$ cat config.mk
export PLATFORM = asap7
export DESIGN_NAME = line_raster_engine_flat
export DESIGN_NICKNAME = d
export VERILOG_FILES = /design/src/rtl/line_raster_engine_if.sv /design/src/rtl/line_raster_engine.sv /design/src/flat_wrapper.sv
export SDC_FILE = /design/constraint.sdc
export NUM_CORES = 1
export LEC_CHECK = 0
export BUFFER_PORTS_ARGS = -buffer_cell BUFx2_ASAP7_75t_R
export CAP_MARGIN = 0
export CORE_MARGIN = 2.5
export CORE_UTILIZATION = 30
export CORNER = BC
export DETAILED_ROUTE_END_ITERATION = 10
export SYNTH_ARGS = -nofsm -noshare
export SYNTH_HDL_FRONTEND = slang
export SYNTH_SLANG_ARGS = --single-unit
$ cat constraint.sdc
# times in ps, capacitances in fF
create_clock -name clk -period 1420 [get_ports clk]
set_clock_uncertainty 5 [all_clocks]
set_input_delay 213 -clock clk [delete_from_list [all_inputs] [get_ports clk]]
set_output_delay 213 -clock clk [all_outputs]
set_load 5 [all_outputs]
$ cat src/rtl/line_raster_engine_if.sv
// line_raster_engine_if: start/endpoint request and pixel stream handshake for the line rasteriser.
interface line_raster_engine_if #(
    parameter int XW = 10,
    parameter int YW = 9
);
    logic          start;
    logic [XW-1:0] x0;
    logic [XW-1:0] x1;
    logic [YW-1:0] y0;
    logic [YW-1:0] y1;
    logic          busy;
    logic          pix_valid;
    logic          pix_ready;
    logic [XW-1:0] pix_x;
    logic [YW-1:0] pix_y;
    logic          pix_last;
    logic          done;

    modport master (
        output start, x0, x1, y0, y1, pix_ready,
        input  busy, pix_valid, pix_x, pix_y, pix_last, done
    );

    modport slave (
        input  start, x0, x1, y0, y1, pix_ready,
        output busy, pix_valid, pix_x, pix_y, pix_last, done
    );
endinterface

$ cat src/rtl/line_raster_engine.sv
// line_raster_engine: Bresenham rasteriser for any octant, streaming one pixel per
// valid/ready handshake from the endpoint with the smaller major coordinate.
module line_raster_engine #(
    parameter int XW = 10,
    parameter int YW = 9
) (
    input logic                 clk,
    input logic                 reset,
    line_raster_engine_if.slave bus
);
    localparam int W = (XW > YW) ? XW : YW;
    localparam logic [1:0] S_IDLE  = 2'd0;
    localparam logic [1:0] S_SETUP = 2'd1;
    localparam logic [1:0] S_RUN   = 2'd2;
    localparam logic [1:0] S_DONE  = 2'd3;

    logic [1:0]          state_q, state_d;
    logic [W-1:0]        ax_q, ay_q, bx_q, by_q, ax_d, ay_d, bx_d, by_d;
    logic [W-1:0]        maj_q, min_q, end_q, dx_q, dy_q;
    logic [W-1:0]        maj_d, min_d, end_d, dx_d, dy_d;
    logic                steep_q, steep_d, neg_q, neg_d;
    logic signed [W+1:0] err_q, err_d, err_sub;
    logic [W-1:0]        adx, ady, p0j, p0n, p1j, p1n, s_maj, s_min, e_maj, e_min, s_dx;
    logic                steep, swp, fire, last;

    // Setup: pick the major axis, then order endpoints so the major coordinate increases.
    assign adx   = (bx_q >= ax_q) ? bx_q - ax_q : ax_q - bx_q;
    assign ady   = (by_q >= ay_q) ? by_q - ay_q : ay_q - by_q;
    assign steep = ady > adx;
    assign p0j   = steep ? ay_q : ax_q;
    assign p0n   = steep ? ax_q : ay_q;
    assign p1j   = steep ? by_q : bx_q;
    assign p1n   = steep ? bx_q : by_q;
    assign swp   = p0j > p1j;
    assign s_maj = swp ? p1j : p0j;
    assign s_min = swp ? p1n : p0n;
    assign e_maj = swp ? p0j : p1j;
    assign e_min = swp ? p0n : p1n;
    assign s_dx  = e_maj - s_maj;

    assign last    = maj_q == end_q;
    assign fire    = (state_q == S_RUN) && bus.pix_ready;
    assign err_sub = err_q - $signed({2'b00, dy_q});

    assign bus.busy      = state_q != S_IDLE;
    assign bus.pix_valid = state_q == S_RUN;
    assign bus.pix_last  = (state_q == S_RUN) && last;
    assign bus.done      = state_q == S_DONE;
    assign bus.pix_x     = XW'(steep_q ? min_q : maj_q);
    assign bus.pix_y     = YW'(steep_q ? maj_q : min_q);

    always_comb begin
        state_d = state_q;
        ax_d    = ax_q;
        ay_d    = ay_q;
        bx_d    = bx_q;
        by_d    = by_q;
        maj_d   = maj_q;
        min_d   = min_q;
        end_d   = end_q;
        dx_d    = dx_q;
        dy_d    = dy_q;
        steep_d = steep_q;
        neg_d   = neg_q;
        err_d   = err_q;
        if (state_q == S_IDLE && bus.start) begin
            ax_d    = W'(bus.x0);
            ay_d    = W'(bus.y0);
            bx_d    = W'(bus.x1);
            by_d    = W'(bus.y1);
            state_d = S_SETUP;
        end
        if (state_q == S_SETUP) begin
            steep_d = steep;
            maj_d   = s_maj;
            min_d   = s_min;
            end_d   = e_maj;
            dx_d    = s_dx;
            dy_d    = (e_min >= s_min) ? e_min - s_min : s_min - e_min;
            neg_d   = e_min < s_min;
            err_d   = $signed({3'b000, s_dx[W-1:1]});
            state_d = S_RUN;
        end
        if (fire && last) state_d = S_DONE;
        if (fire && !last) begin
            maj_d = maj_q + W'(1);
            err_d = err_sub[W+1] ? err_sub + $signed({2'b00, dx_q}) : err_sub;
            min_d = !err_sub[W+1] ? min_q : neg_q ? min_q - W'(1) : min_q + W'(1);
        end
        if (state_q == S_DONE) state_d = S_IDLE;
    end

    always_ff @(posedge clk or negedge reset) begin
        if (!reset) begin
            state_q <= S_IDLE;
            ax_q    <= '0;
            ay_q    <= '0;
            bx_q    <= '0;
            by_q    <= '0;
            maj_q   <= '0;
            min_q   <= '0;
            end_q   <= '0;
            dx_q    <= '0;
            dy_q    <= '0;
            steep_q <= 1'b0;
            neg_q   <= 1'b0;
            err_q   <= '0;
        end else begin
            state_q <= state_d;
            ax_q    <= ax_d;
            ay_q    <= ay_d;
            bx_q    <= bx_d;
            by_q    <= by_d;
            maj_q   <= maj_d;
            min_q   <= min_d;
            end_q   <= end_d;
            dx_q    <= dx_d;
            dy_q    <= dy_d;
            steep_q <= steep_d;
            neg_q   <= neg_d;
            err_q   <= err_d;
        end
    end
endmodule

$ cat src/flat_wrapper.sv
// flat-port wrapper written by rule: the top's interface ports become plain ports
module line_raster_engine_flat 
#(
    parameter int XW = 10,
    parameter int YW = 9
)
  (clk, reset, bus_start, bus_x0, bus_x1, bus_y0, bus_y1, bus_pix_ready, bus_busy, bus_pix_valid, bus_pix_x, bus_pix_y, bus_pix_last, bus_done);
  line_raster_engine_if #(.XW(XW), .YW(YW)) bus_i ();
  input logic clk;
  input logic reset;
  input wire logic [$bits(bus_i.start)-1:0] bus_start;
  input wire logic [$bits(bus_i.x0)-1:0] bus_x0;
  input wire logic [$bits(bus_i.x1)-1:0] bus_x1;
  input wire logic [$bits(bus_i.y0)-1:0] bus_y0;
  input wire logic [$bits(bus_i.y1)-1:0] bus_y1;
  input wire logic [$bits(bus_i.pix_ready)-1:0] bus_pix_ready;
  output wire logic [$bits(bus_i.busy)-1:0] bus_busy;
  output wire logic [$bits(bus_i.pix_valid)-1:0] bus_pix_valid;
  output wire logic [$bits(bus_i.pix_x)-1:0] bus_pix_x;
  output wire logic [$bits(bus_i.pix_y)-1:0] bus_pix_y;
  output wire logic [$bits(bus_i.pix_last)-1:0] bus_pix_last;
  output wire logic [$bits(bus_i.done)-1:0] bus_done;
  assign bus_i.start = bus_start;
  assign bus_i.x0 = bus_x0;
  assign bus_i.x1 = bus_x1;
  assign bus_i.y0 = bus_y0;
  assign bus_i.y1 = bus_y1;
  assign bus_i.pix_ready = bus_pix_ready;
  assign bus_busy = bus_i.busy;
  assign bus_pix_valid = bus_i.pix_valid;
  assign bus_pix_x = bus_i.pix_x;
  assign bus_pix_y = bus_i.pix_y;
  assign bus_pix_last = bus_i.pix_last;
  assign bus_done = bus_i.done;
  line_raster_engine #(.XW(XW), .YW(YW)) u_core (.clk(clk), .reset(reset), .bus(bus_i));
endmodule
Word-level counts from Yosys, hierarchy flattened:

Cells that the tools add are included.

* bitwise operators: 0
* add/subtract/negate cells: 12
* eq/ne operators: 5
* multiply operators: 0
* div/mod/pow operators: 0
* shifts and indexed selects: 0
* magnitude comparators: 6
* mux-type cells: 26
* reductions and logical operators: 11

Operators by type and width (count)
* $mux W10: 18
* $sub A10 B10 Y10: 5
* $mux W12: 3
* $add A10 B1 Y10 const B: 2
* $ge A10 B10 Y1: 2
* $gt A10 B10 Y1: 2
* $sub A9 B9 Y10: 2
* $add A12 B11 Y12: 1
* $sub A12 B11 Y12: 1
* $eq A10 B10 Y1: 1
* $lt A10 B10 Y1: 1
* $sub A10 B1 Y10 const B: 1
* $ge A9 B9 Y1: 1
* $mux W9: 1
* $mux W2: 4
* $logic_and A1 B1 Y1: 5
* $eq A2 B2 Y1 const B: 2
* $reduce_bool A2 Y1: 2
* $reduce_bool A4 Y1: 1
* $eq A2 B1 Y1 const B: 1
* $logic_not A2 Y1: 1
* $ne A2 B1 Y1 const B: 1
* $reduce_and A2 Y1: 1
* $logic_not A1 Y1: 1

* memories kept: 0
* RAM bits: 0
* output and inout port bits: 23
* register bits: 104
* latch bits: 0
* memory bits (read-only): 0
* bits of input ports: 42

Depth between registers and ports, before layout:

Gate-level depths: netlist of the first run.

* depth after elaboration: 9
* depth in mapped cells: 27

Least setup slack after synthesis of the first run:

Ideal clock, no wire load.

* path type: reg2reg
* start point: register u_core.bx_q[4]
* end point: register u_core.dy_q[5]
* required time: 1409.1 ps
* buffers on the path: 4
* arrival time: 641.4 ps
* setup slack: 767.7 ps
* stages on the path, launching flop included: 26
* cells stage by stage: DFFASRHQNx1 BUFx6f XNOR2x2 AND4x2 NAND2x1 AO32x2 OA211x2 AO21x2 OR5x1 AO21x2 AND5x1 OA211x2 BUFx6f AO21x1 BUFx6f AOI21x1 XNOR2x2 OA22x2 BUFx3 AO21x1 AO32x1 AO221x2 XNOR2x1 OA211x2 OR5x1 OA211x2

* cells in the longest elaborated chain, start to end: 8
* elaborated cells on any way between the ends: 16
* those cells by class: add/sub (4); order compare (4); mux (8)

RTL lines
* start, declared: line line_raster_engine.sv:18 `logic [W-1:0] ax_q, ay_q, bx_q, by_q, ax_d, ay_d, bx_d, by_d;`
* start signal, assigned: line line_raster_engine.sv:98 `bx_q <= '0;`
* start signal, assigned: line line_raster_engine.sv:112 `bx_q <= bx_d;`
* $sub A10 B10 Y10 or $ge A10 B10 Y1 (tied branches): line line_raster_engine.sv:27 `assign adx = (bx_q >= ax_q) ? bx_q - ax_q : ax_q - bx_q;`
* $mux W10: line line_raster_engine.sv:27
* $gt A10 B10 Y1: line line_raster_engine.sv:29 `assign steep = ady > adx;`
* $mux W10 (on tied branches): line line_raster_engine.sv:30, line_raster_engine.sv:32
* $gt A10 B10 Y1: line line_raster_engine.sv:34 `assign swp = p0j > p1j;`
* $mux W10 (on tied branches): line line_raster_engine.sv:36, line_raster_engine.sv:38
* $sub A10 B10 Y10 or $ge A10 B10 Y1 (tied branches): line line_raster_engine.sv:79 `dy_d = (e_min >= s_min) ? e_min - s_min : s_min - e_min;`
* $mux W10 (*): line line_raster_engine.sv:79
* end signal, assigned: line line_raster_engine.sv:118 `dy_q <= dy_d;`
* end, declared: line line_raster_engine.sv:19 `logic [W-1:0] maj_q, min_q, end_q, dx_q, dy_q;`

Mark *: on every way between the ends. The rest lies on a longest branch, timed or not.
A chain may end at the register's enable or synchronous reset.

Worst setup path in the final report of the first run:

Same ends and word-level chain as after synthesis.

==> metrics.txt, run 1 <==
Die H=29.00 um; Critical Path RT=1455 ps; drt first pass iters=5; cell family with the largest share of critical-path delay=compound AO/OA/AOI/OAI gates; later-pin clock latency in the skew report=48 ps; most used cell, CP=OA211x2; Reg clk slew, reported paths=15 ps; share of post-route cells with drive strength above 1=33.98%; cells along the critical path=XNOR2x2 > AND4x2 > NAND2x1 > AO32x2 > OA211x2 > AO21x1 > OR3x1 > OA211x2 > AND5x1 > OAI21x1 > AO21x1 > BUFx3 > AOI221x1 > OR4x1 > NAND2x1 > BUFx3 > AO21x1 > AO221x2 > XNOR2x1 > OA211x2 > OR5x1 > OA211x2; Initial Util=30.41%; Crit path largest cell delay=89 ps; routed length on M2=1930 um; Arr. time, crit path=959 ps; first-pass GRT wire length=6957 um; Most Crowded Layer GR=M2; die width=29.00 um; Final period util=65.08%; fin crit period=924.1 ps; M3 WL=2177 um; Yosys top cell by area=DFFASRHQNx1; flops & latches, synth=103; RSZ-0062 raised after global routing=no; reg2reg setup slack=496 ps; grt ovf=0; Fillers=2641; Peak Freq=1082 MHz; Worst Hold End=u_core.end_q[9]$_DFFE_PN0P_; Synth Instances=1406; Vias/cell=8.247; top_reg_cell synth=DFFASRHQNx1; Layout area overhead=5.204%; I/O Buffers=64; M4 Wirelength=505 um; Worst slew margin=33.54%; grt M3 use=12.46%; RePlAce Congestion=0.6176; M4 usage=2.134%; asr flop ratio synth=100.0%; WS Path Type=flip-flop to flip-flop; Setup TNS Final=0 ps; Register-to-Register Path Depth=22; DR vias=13732; largest fanout on the critical path=48; hold wc startpoint=u_core.end_q[9]$_DFFE_PN0P_; Nets=1540; Distinct cells, synth=47; commonest cells in the netlist=AO21x1, INVx1, NAND2x1; HP Class=flip-flop to flip-flop; TritonCTS buffer count=9; H-tree levels=3; final wirelength=4731 um; clock sinks=103; FF-to-FF Start=u_core.bx_q[4]$_DFFE_PN0P_; status=completed; sequential area share after synthesis=22.59%; cell row count=88; antenna viol nets, final=0; # diodes=0; Slew Limit Fails=0; io pins=65; syn avg cell area=0.1229 um2; Max Cap Viol=0; Core Region=568.4 um2; DP HPWL=3725 um; Mapped Area=172.9 um2; post-synth top area share=22.59%; synth warn=1; cts repair resizes=0; measured slew at the worst slew-check pin=212.7 ps; drt wl/cell=2.841 um; Root Buffer=BUFx8; top post-synthesis cells by area=DFFASRHQNx1, AO21x1, NAND2x1, XNOR2x2, AND2x2; vias in the first global route=11756; final hold viol count=0; worst path buffer plus inverter count=2; Setup crit end kind=flip-flop; CTS tree=done; drc violations=0; largest net degree at the start of global routing=58; hold buffers post-CTS=0; DR iter-0 viols=428; Slowest cell on crit path=OR4x1; CP startpoint kind=flip-flop; maximum clock path buffer count=2; most frequent cell after synthesis=AO21x1; final setup violating endpoints=0; reg2reg end=u_core.dy_q[5]$_DFFE_PN0P_; hold depth=1; Total GRT Usage=6.637%; Die ar.=841.2 um2; Post-CTS Setup Inserts=0; M2 usage=16.41%
## cells in the final DEF, fill, tap and decap left out, types with 31 or more instances in the layout
cell type	netlist	layout
NOR2x1	97	97
AND3x1	39	38
XNOR2x2	58	58
OA211x2	74	74
MAJx2	38	38
OR3x1	33	33
OAI21x1	31	31
OA21x2	66	66
NAND2x1	109	109
TIEHIx1	1	103
INVx1	112	112
AO21x1	167	167
AOI21x1	39	39
AND2x2	99	99
DFFASRHQNx1	103	103
BUFx2	83	65
## routing by layer
metal  share of wire, %  up-vias
M5                  2.5        0
M2                   41     7789
M4                   11       91
M3                   46      859
M6                    0        0
M7                    0        -
M1                    -     4993
## area by class of cell
| class | instances | area, um2 | area share [%] |
|---|---|---|---|
| Inverter | 112 | 4.899 | 2.694 |
| Tap cell | 176 | 5.132 | 2.822 |
| Multi-Input combinational cell | 1085 | 120.4 | 66.22 |
| Clock buffer | 12 | 2.056 | 1.130 |
| Clock inverter | 3 | 0.5249 | 0.2886 |
| Timing Repair Buffer | 71 | 5.278 | 2.902 |
| Tie cell | 103 | 4.505 | 2.477 |
| Sequential cell | 103 | 39.05 | 21.47 |
## through the flow
step                setup WS, ps  cell area (um2)  util [%]  std cells  hold WS [ps]
global placement           528.3            179.3     31.54       1650         34.27
detailed placement         518.9            179.3     31.54       1650         34.51
floorplan                  767.7            177.3         -       1508         33.09
CTS                        516.1            181.9     32.00       1665         34.83
global route               476.2            181.9     32.00       1665         35.80
finish                     495.9            181.9     32.00       1665         34.96
## sequential cells by signal, summed over array words and instances (netlist names), 2 cells and up
| register | flops |
|---|---|
| u_core.by_q | 9 |
| u_core.ax_q | 10 |
| u_core.min_q | 10 |
| u_core.dx_q | 10 |
| u_core.maj_q | 10 |
| u_core.end_q | 10 |
| u_core.state_q | 2 |
| u_core.err_q | 12 |
| u_core.ay_q | 9 |
| u_core.bx_q | 10 |
| u_core.dy_q | 9 |
## how the worst max path moves through the flow
stage,from,end,slack [ps],cells past startpoint
2_1_floorplan,u_core.bx_q[4]$_DFFE_PN0P_,u_core.dy_q[5]$_DFFE_PN0P_,768,25
3_3_place_gp,u_core.bx_q[2]$_DFFE_PN0P_,u_core.dy_q[5]$_DFFE_PN0P_,528,22
3_5_place_dp,u_core.bx_q[4]$_DFFE_PN0P_,u_core.dy_q[5]$_DFFE_PN0P_,519,22
4_1_cts,u_core.bx_q[4]$_DFFE_PN0P_,u_core.dy_q[5]$_DFFE_PN0P_,516,22
5_1_grt,u_core.bx_q[2]$_DFFE_PN0P_,u_core.dy_q[5]$_DFFE_PN0P_,476,22
6_report,u_core.bx_q[4]$_DFFE_PN0P_,u_core.dy_q[5]$_DFFE_PN0P_,496,22
## kinds of logic (layout without fill, tap and decap cells)
family	after synthesis	after routing	synth area share, %
AOI/OAI and AO/OA	500	500	33.96
xor gates and xnor gates	79	79	7.338
adders and majority gates	51	51	4.420
buffers and inverters	217	198	7.734
DFF	103	103	22.59
other	1	103	0.02530
and+or+nand+nor	455	455	23.94
Power of run 1 is not shown: default switching activity piles up to over one toggle a cycle in this logic, so the estimate is an artifact.
==> run 2: changes to the inputs <==
clock period = 850 ps   (was 1420 ps; I/O delays follow)
==> run 2 against run 1 <==
Flip-flop and latch count unchanged; critical path depth unchanged; worst setup slack worse by 410 ps; critical path type unchanged; clock-buffer cell count stayed put; wire length fell by 0.15%; register-to-register slack got worse by 410 ps.
==> metrics.txt, run 2 (same netlist as run 1, synthesis figures left out) <==
Nets=1545 (was 1540); DP HPWL=3748 um (was 3725 um); TritonCTS buffer count=9 (unchanged); RePlAce Congestion=0.6368 (was 0.6176); Peak Freq=1304 MHz (was 1082 MHz); drt wl/cell=2.827 um (was 2.841 um); clock sinks=103 (unchanged); cell row count=88 (unchanged); first-pass GRT wire length=6928 um (was 6957 um); Slowest cell on crit path=DFFASRHQNx1 (was OR4x1); final setup violating endpoints=0 (unchanged); I/O Buffers=64 (unchanged); cell family with the largest share of critical-path delay=compound AO/OA/AOI/OAI gates (unchanged); Reg clk slew, reported paths=16 ps (was 15 ps); max FFs per register=12 (unchanged); io pins=65 (unchanged); post-route insts no fill=1671 (was 1665); Worst slew margin=19.63% (was 33.54%); measured slew at the worst slew-check pin=257.2 ps (was 212.7 ps); Total GRT Usage=6.597% (was 6.637%); M3 WL=2207 um (was 2177 um); WS Path Type=flip-flop to flip-flop (unchanged); Placed Cells=1655 (was 1650); DR iter-0 viols=434 (was 428); DR vias=13837 (was 13732); fin util=32.12% (was 32.00%); commonest non-fill, non-tap cells in the layout=AO21x1, INVx1, NAND2x1, DFFASRHQNx1, TIEHIx1 (unchanged); Core Region=568.4 um2 (unchanged); CTS tree=done (unchanged); final hold viol count=0 (unchanged); later-pin clock latency in the skew report=48 ps (about the same); Final period util=90.20% (was 65.08%); Max Cap Viol=0 (unchanged); CP startpoint kind=flip-flop (unchanged); worst path buffer plus inverter count=1 (was 2); Worst Hold Slack=34.99 ps (was 34.96 ps); commonest non-fill, non-tap cell in the layout=AO21x1 (unchanged); share of post-route cells with drive strength above 1=34.25% (was 33.98%); hold buffers post-CTS=0 (unchanged); status=completed (unchanged); maximum clock path buffer count=2 (unchanged); # diodes=0 (unchanged); Root Buffer=BUFx8 (unchanged); Top reg by flops=u_core.err_q (unchanged); largest net degree at the start of global routing=58 (unchanged); M4 Wirelength=500 um (was 505 um); vias in the first global route=11748 (was 11756); reg2reg setup slack=83 ps (was 496 ps); cells along the critical path=XNOR2x2 > AND4x2 > NAND2x1 > AO32x2 > OA211x2 > AO21x2 > OR5x1 > AO21x2 > AND5x1 > OA21x2 > AO21x1 > OA221x2 > OA21x2 > OR4x1 > AO21x1 > AO32x1 > AO221x2 > XNOR2x1 > BUFx3 > AND3x1 > OR5x1 > OA211x2 (was XNOR2x2 > AND4x2 > NAND2x1 > AO32x2 > OA211x2 > AO21x1 > OR3x1 > OA211x2 > AND5x1 > OAI21x1 > AO21x1 > BUFx3 > AOI221x1 > OR4x1 > NAND2x1 > BUFx3 > AO21x1 > AO221x2 > XNOR2x1 > OA211x2 > OR5x1 > OA211x2); routed length on M2=1910 um (was 1930 um); Setup TNS Final=0 ps (unchanged); Setup crit end kind=flip-flop (unchanged); HP Class=flip-flop to flip-flop (unchanged); grt ovf=0 (unchanged); cts repair resizes=0 (unchanged); H-tree levels=3 (unchanged); Crit path largest cell delay=72 ps (was 89 ps); Post-CTS Setup Inserts=0 (unchanged); antenna viol nets, final=0 (unchanged); Layout area overhead=5.609% (was 5.204%); Arr. time, crit path=803 ps (was 959 ps); largest fanout on the critical path=17 (was 48); drc violations=0 (unchanged); Slew Limit Fails=0 (unchanged); die width=29.00 um (unchanged); fin crit period=766.7 ps (was 924.1 ps); RSZ-0062 raised after global routing=no (unchanged); drt first pass iters=4 (was 5); Initial Util=30.41% (unchanged); Critical Path RT=886 ps (was 1455 ps); final wirelength=4724 um (was 4731 um); Vias/cell=8.281 (was 8.247); Die ar.=841.2 um2 (unchanged); Die H=29.00 um (unchanged)
[run 2: cell types whose count changed in the layout (fill, tap and decap cells not counted)]
cell    previous run  this run
BUFx3              7        10
BUFx6f             0         2
BUFx12             1         2
BUFx8             10         9
INVx4              0         1
[run 2: worst paths after layout]
check                                                 start                           to  depth (start not counted)
max in group asynchronous                             reset   u_core.ax_q[2]$_DFFE_PN0P_                          2
worst min-delay path            u_core.end_q[9]$_DFFE_PN0P_  u_core.end_q[9]$_DFFE_PN0P_                          1
worst min register to register  u_core.end_q[9]$_DFFE_PN0P_  u_core.end_q[9]$_DFFE_PN0P_                          1
worst max register to register   u_core.bx_q[4]$_DFFE_PN0P_   u_core.dy_q[7]$_DFFE_PN0P_                         22
worst max-delay path             u_core.bx_q[4]$_DFFE_PN0P_   u_core.dy_q[7]$_DFFE_PN0P_                         22
min in group asynchronous                             reset  u_core.err_q[9]$_DFFE_PN0P_                          1
[run 2: layout make-up]
class,instances,area (um2)
Tie cell,103,4.505
Sequential cell,103,39.05
Clock buffer,12,2.114
Timing Repair Buffer,76,5.832
Multi-Input combinational cell,1085,120.4
Clock inverter,4,0.6124
Tap cell,176,5.132
Fill cell,2688,385.8
Inverter,112,4.899
[run 2: stage by stage]
stage,cell area (um2),setup WS [ps]
6_report,182.6,83.26
5_1_grt,182.6,76.73
4_1_cts,182.6,99.60
3_5_place_dp,179.8,101.5
3_3_place_gp,179.8,111.6
2_1_floorplan,177.3,197.7
[run 2: layer usage]
layer	GRT usage [%]	share of wire, %	vias up
M2	15.87	40	7845
M4	2.286	11	66
M5	1.231	2.2	2
M6	0	0.042	0
M7	0	0	-
M1	-	-	5003
M3	12.68	47	921
Power of run 2 is left out for the same reason.
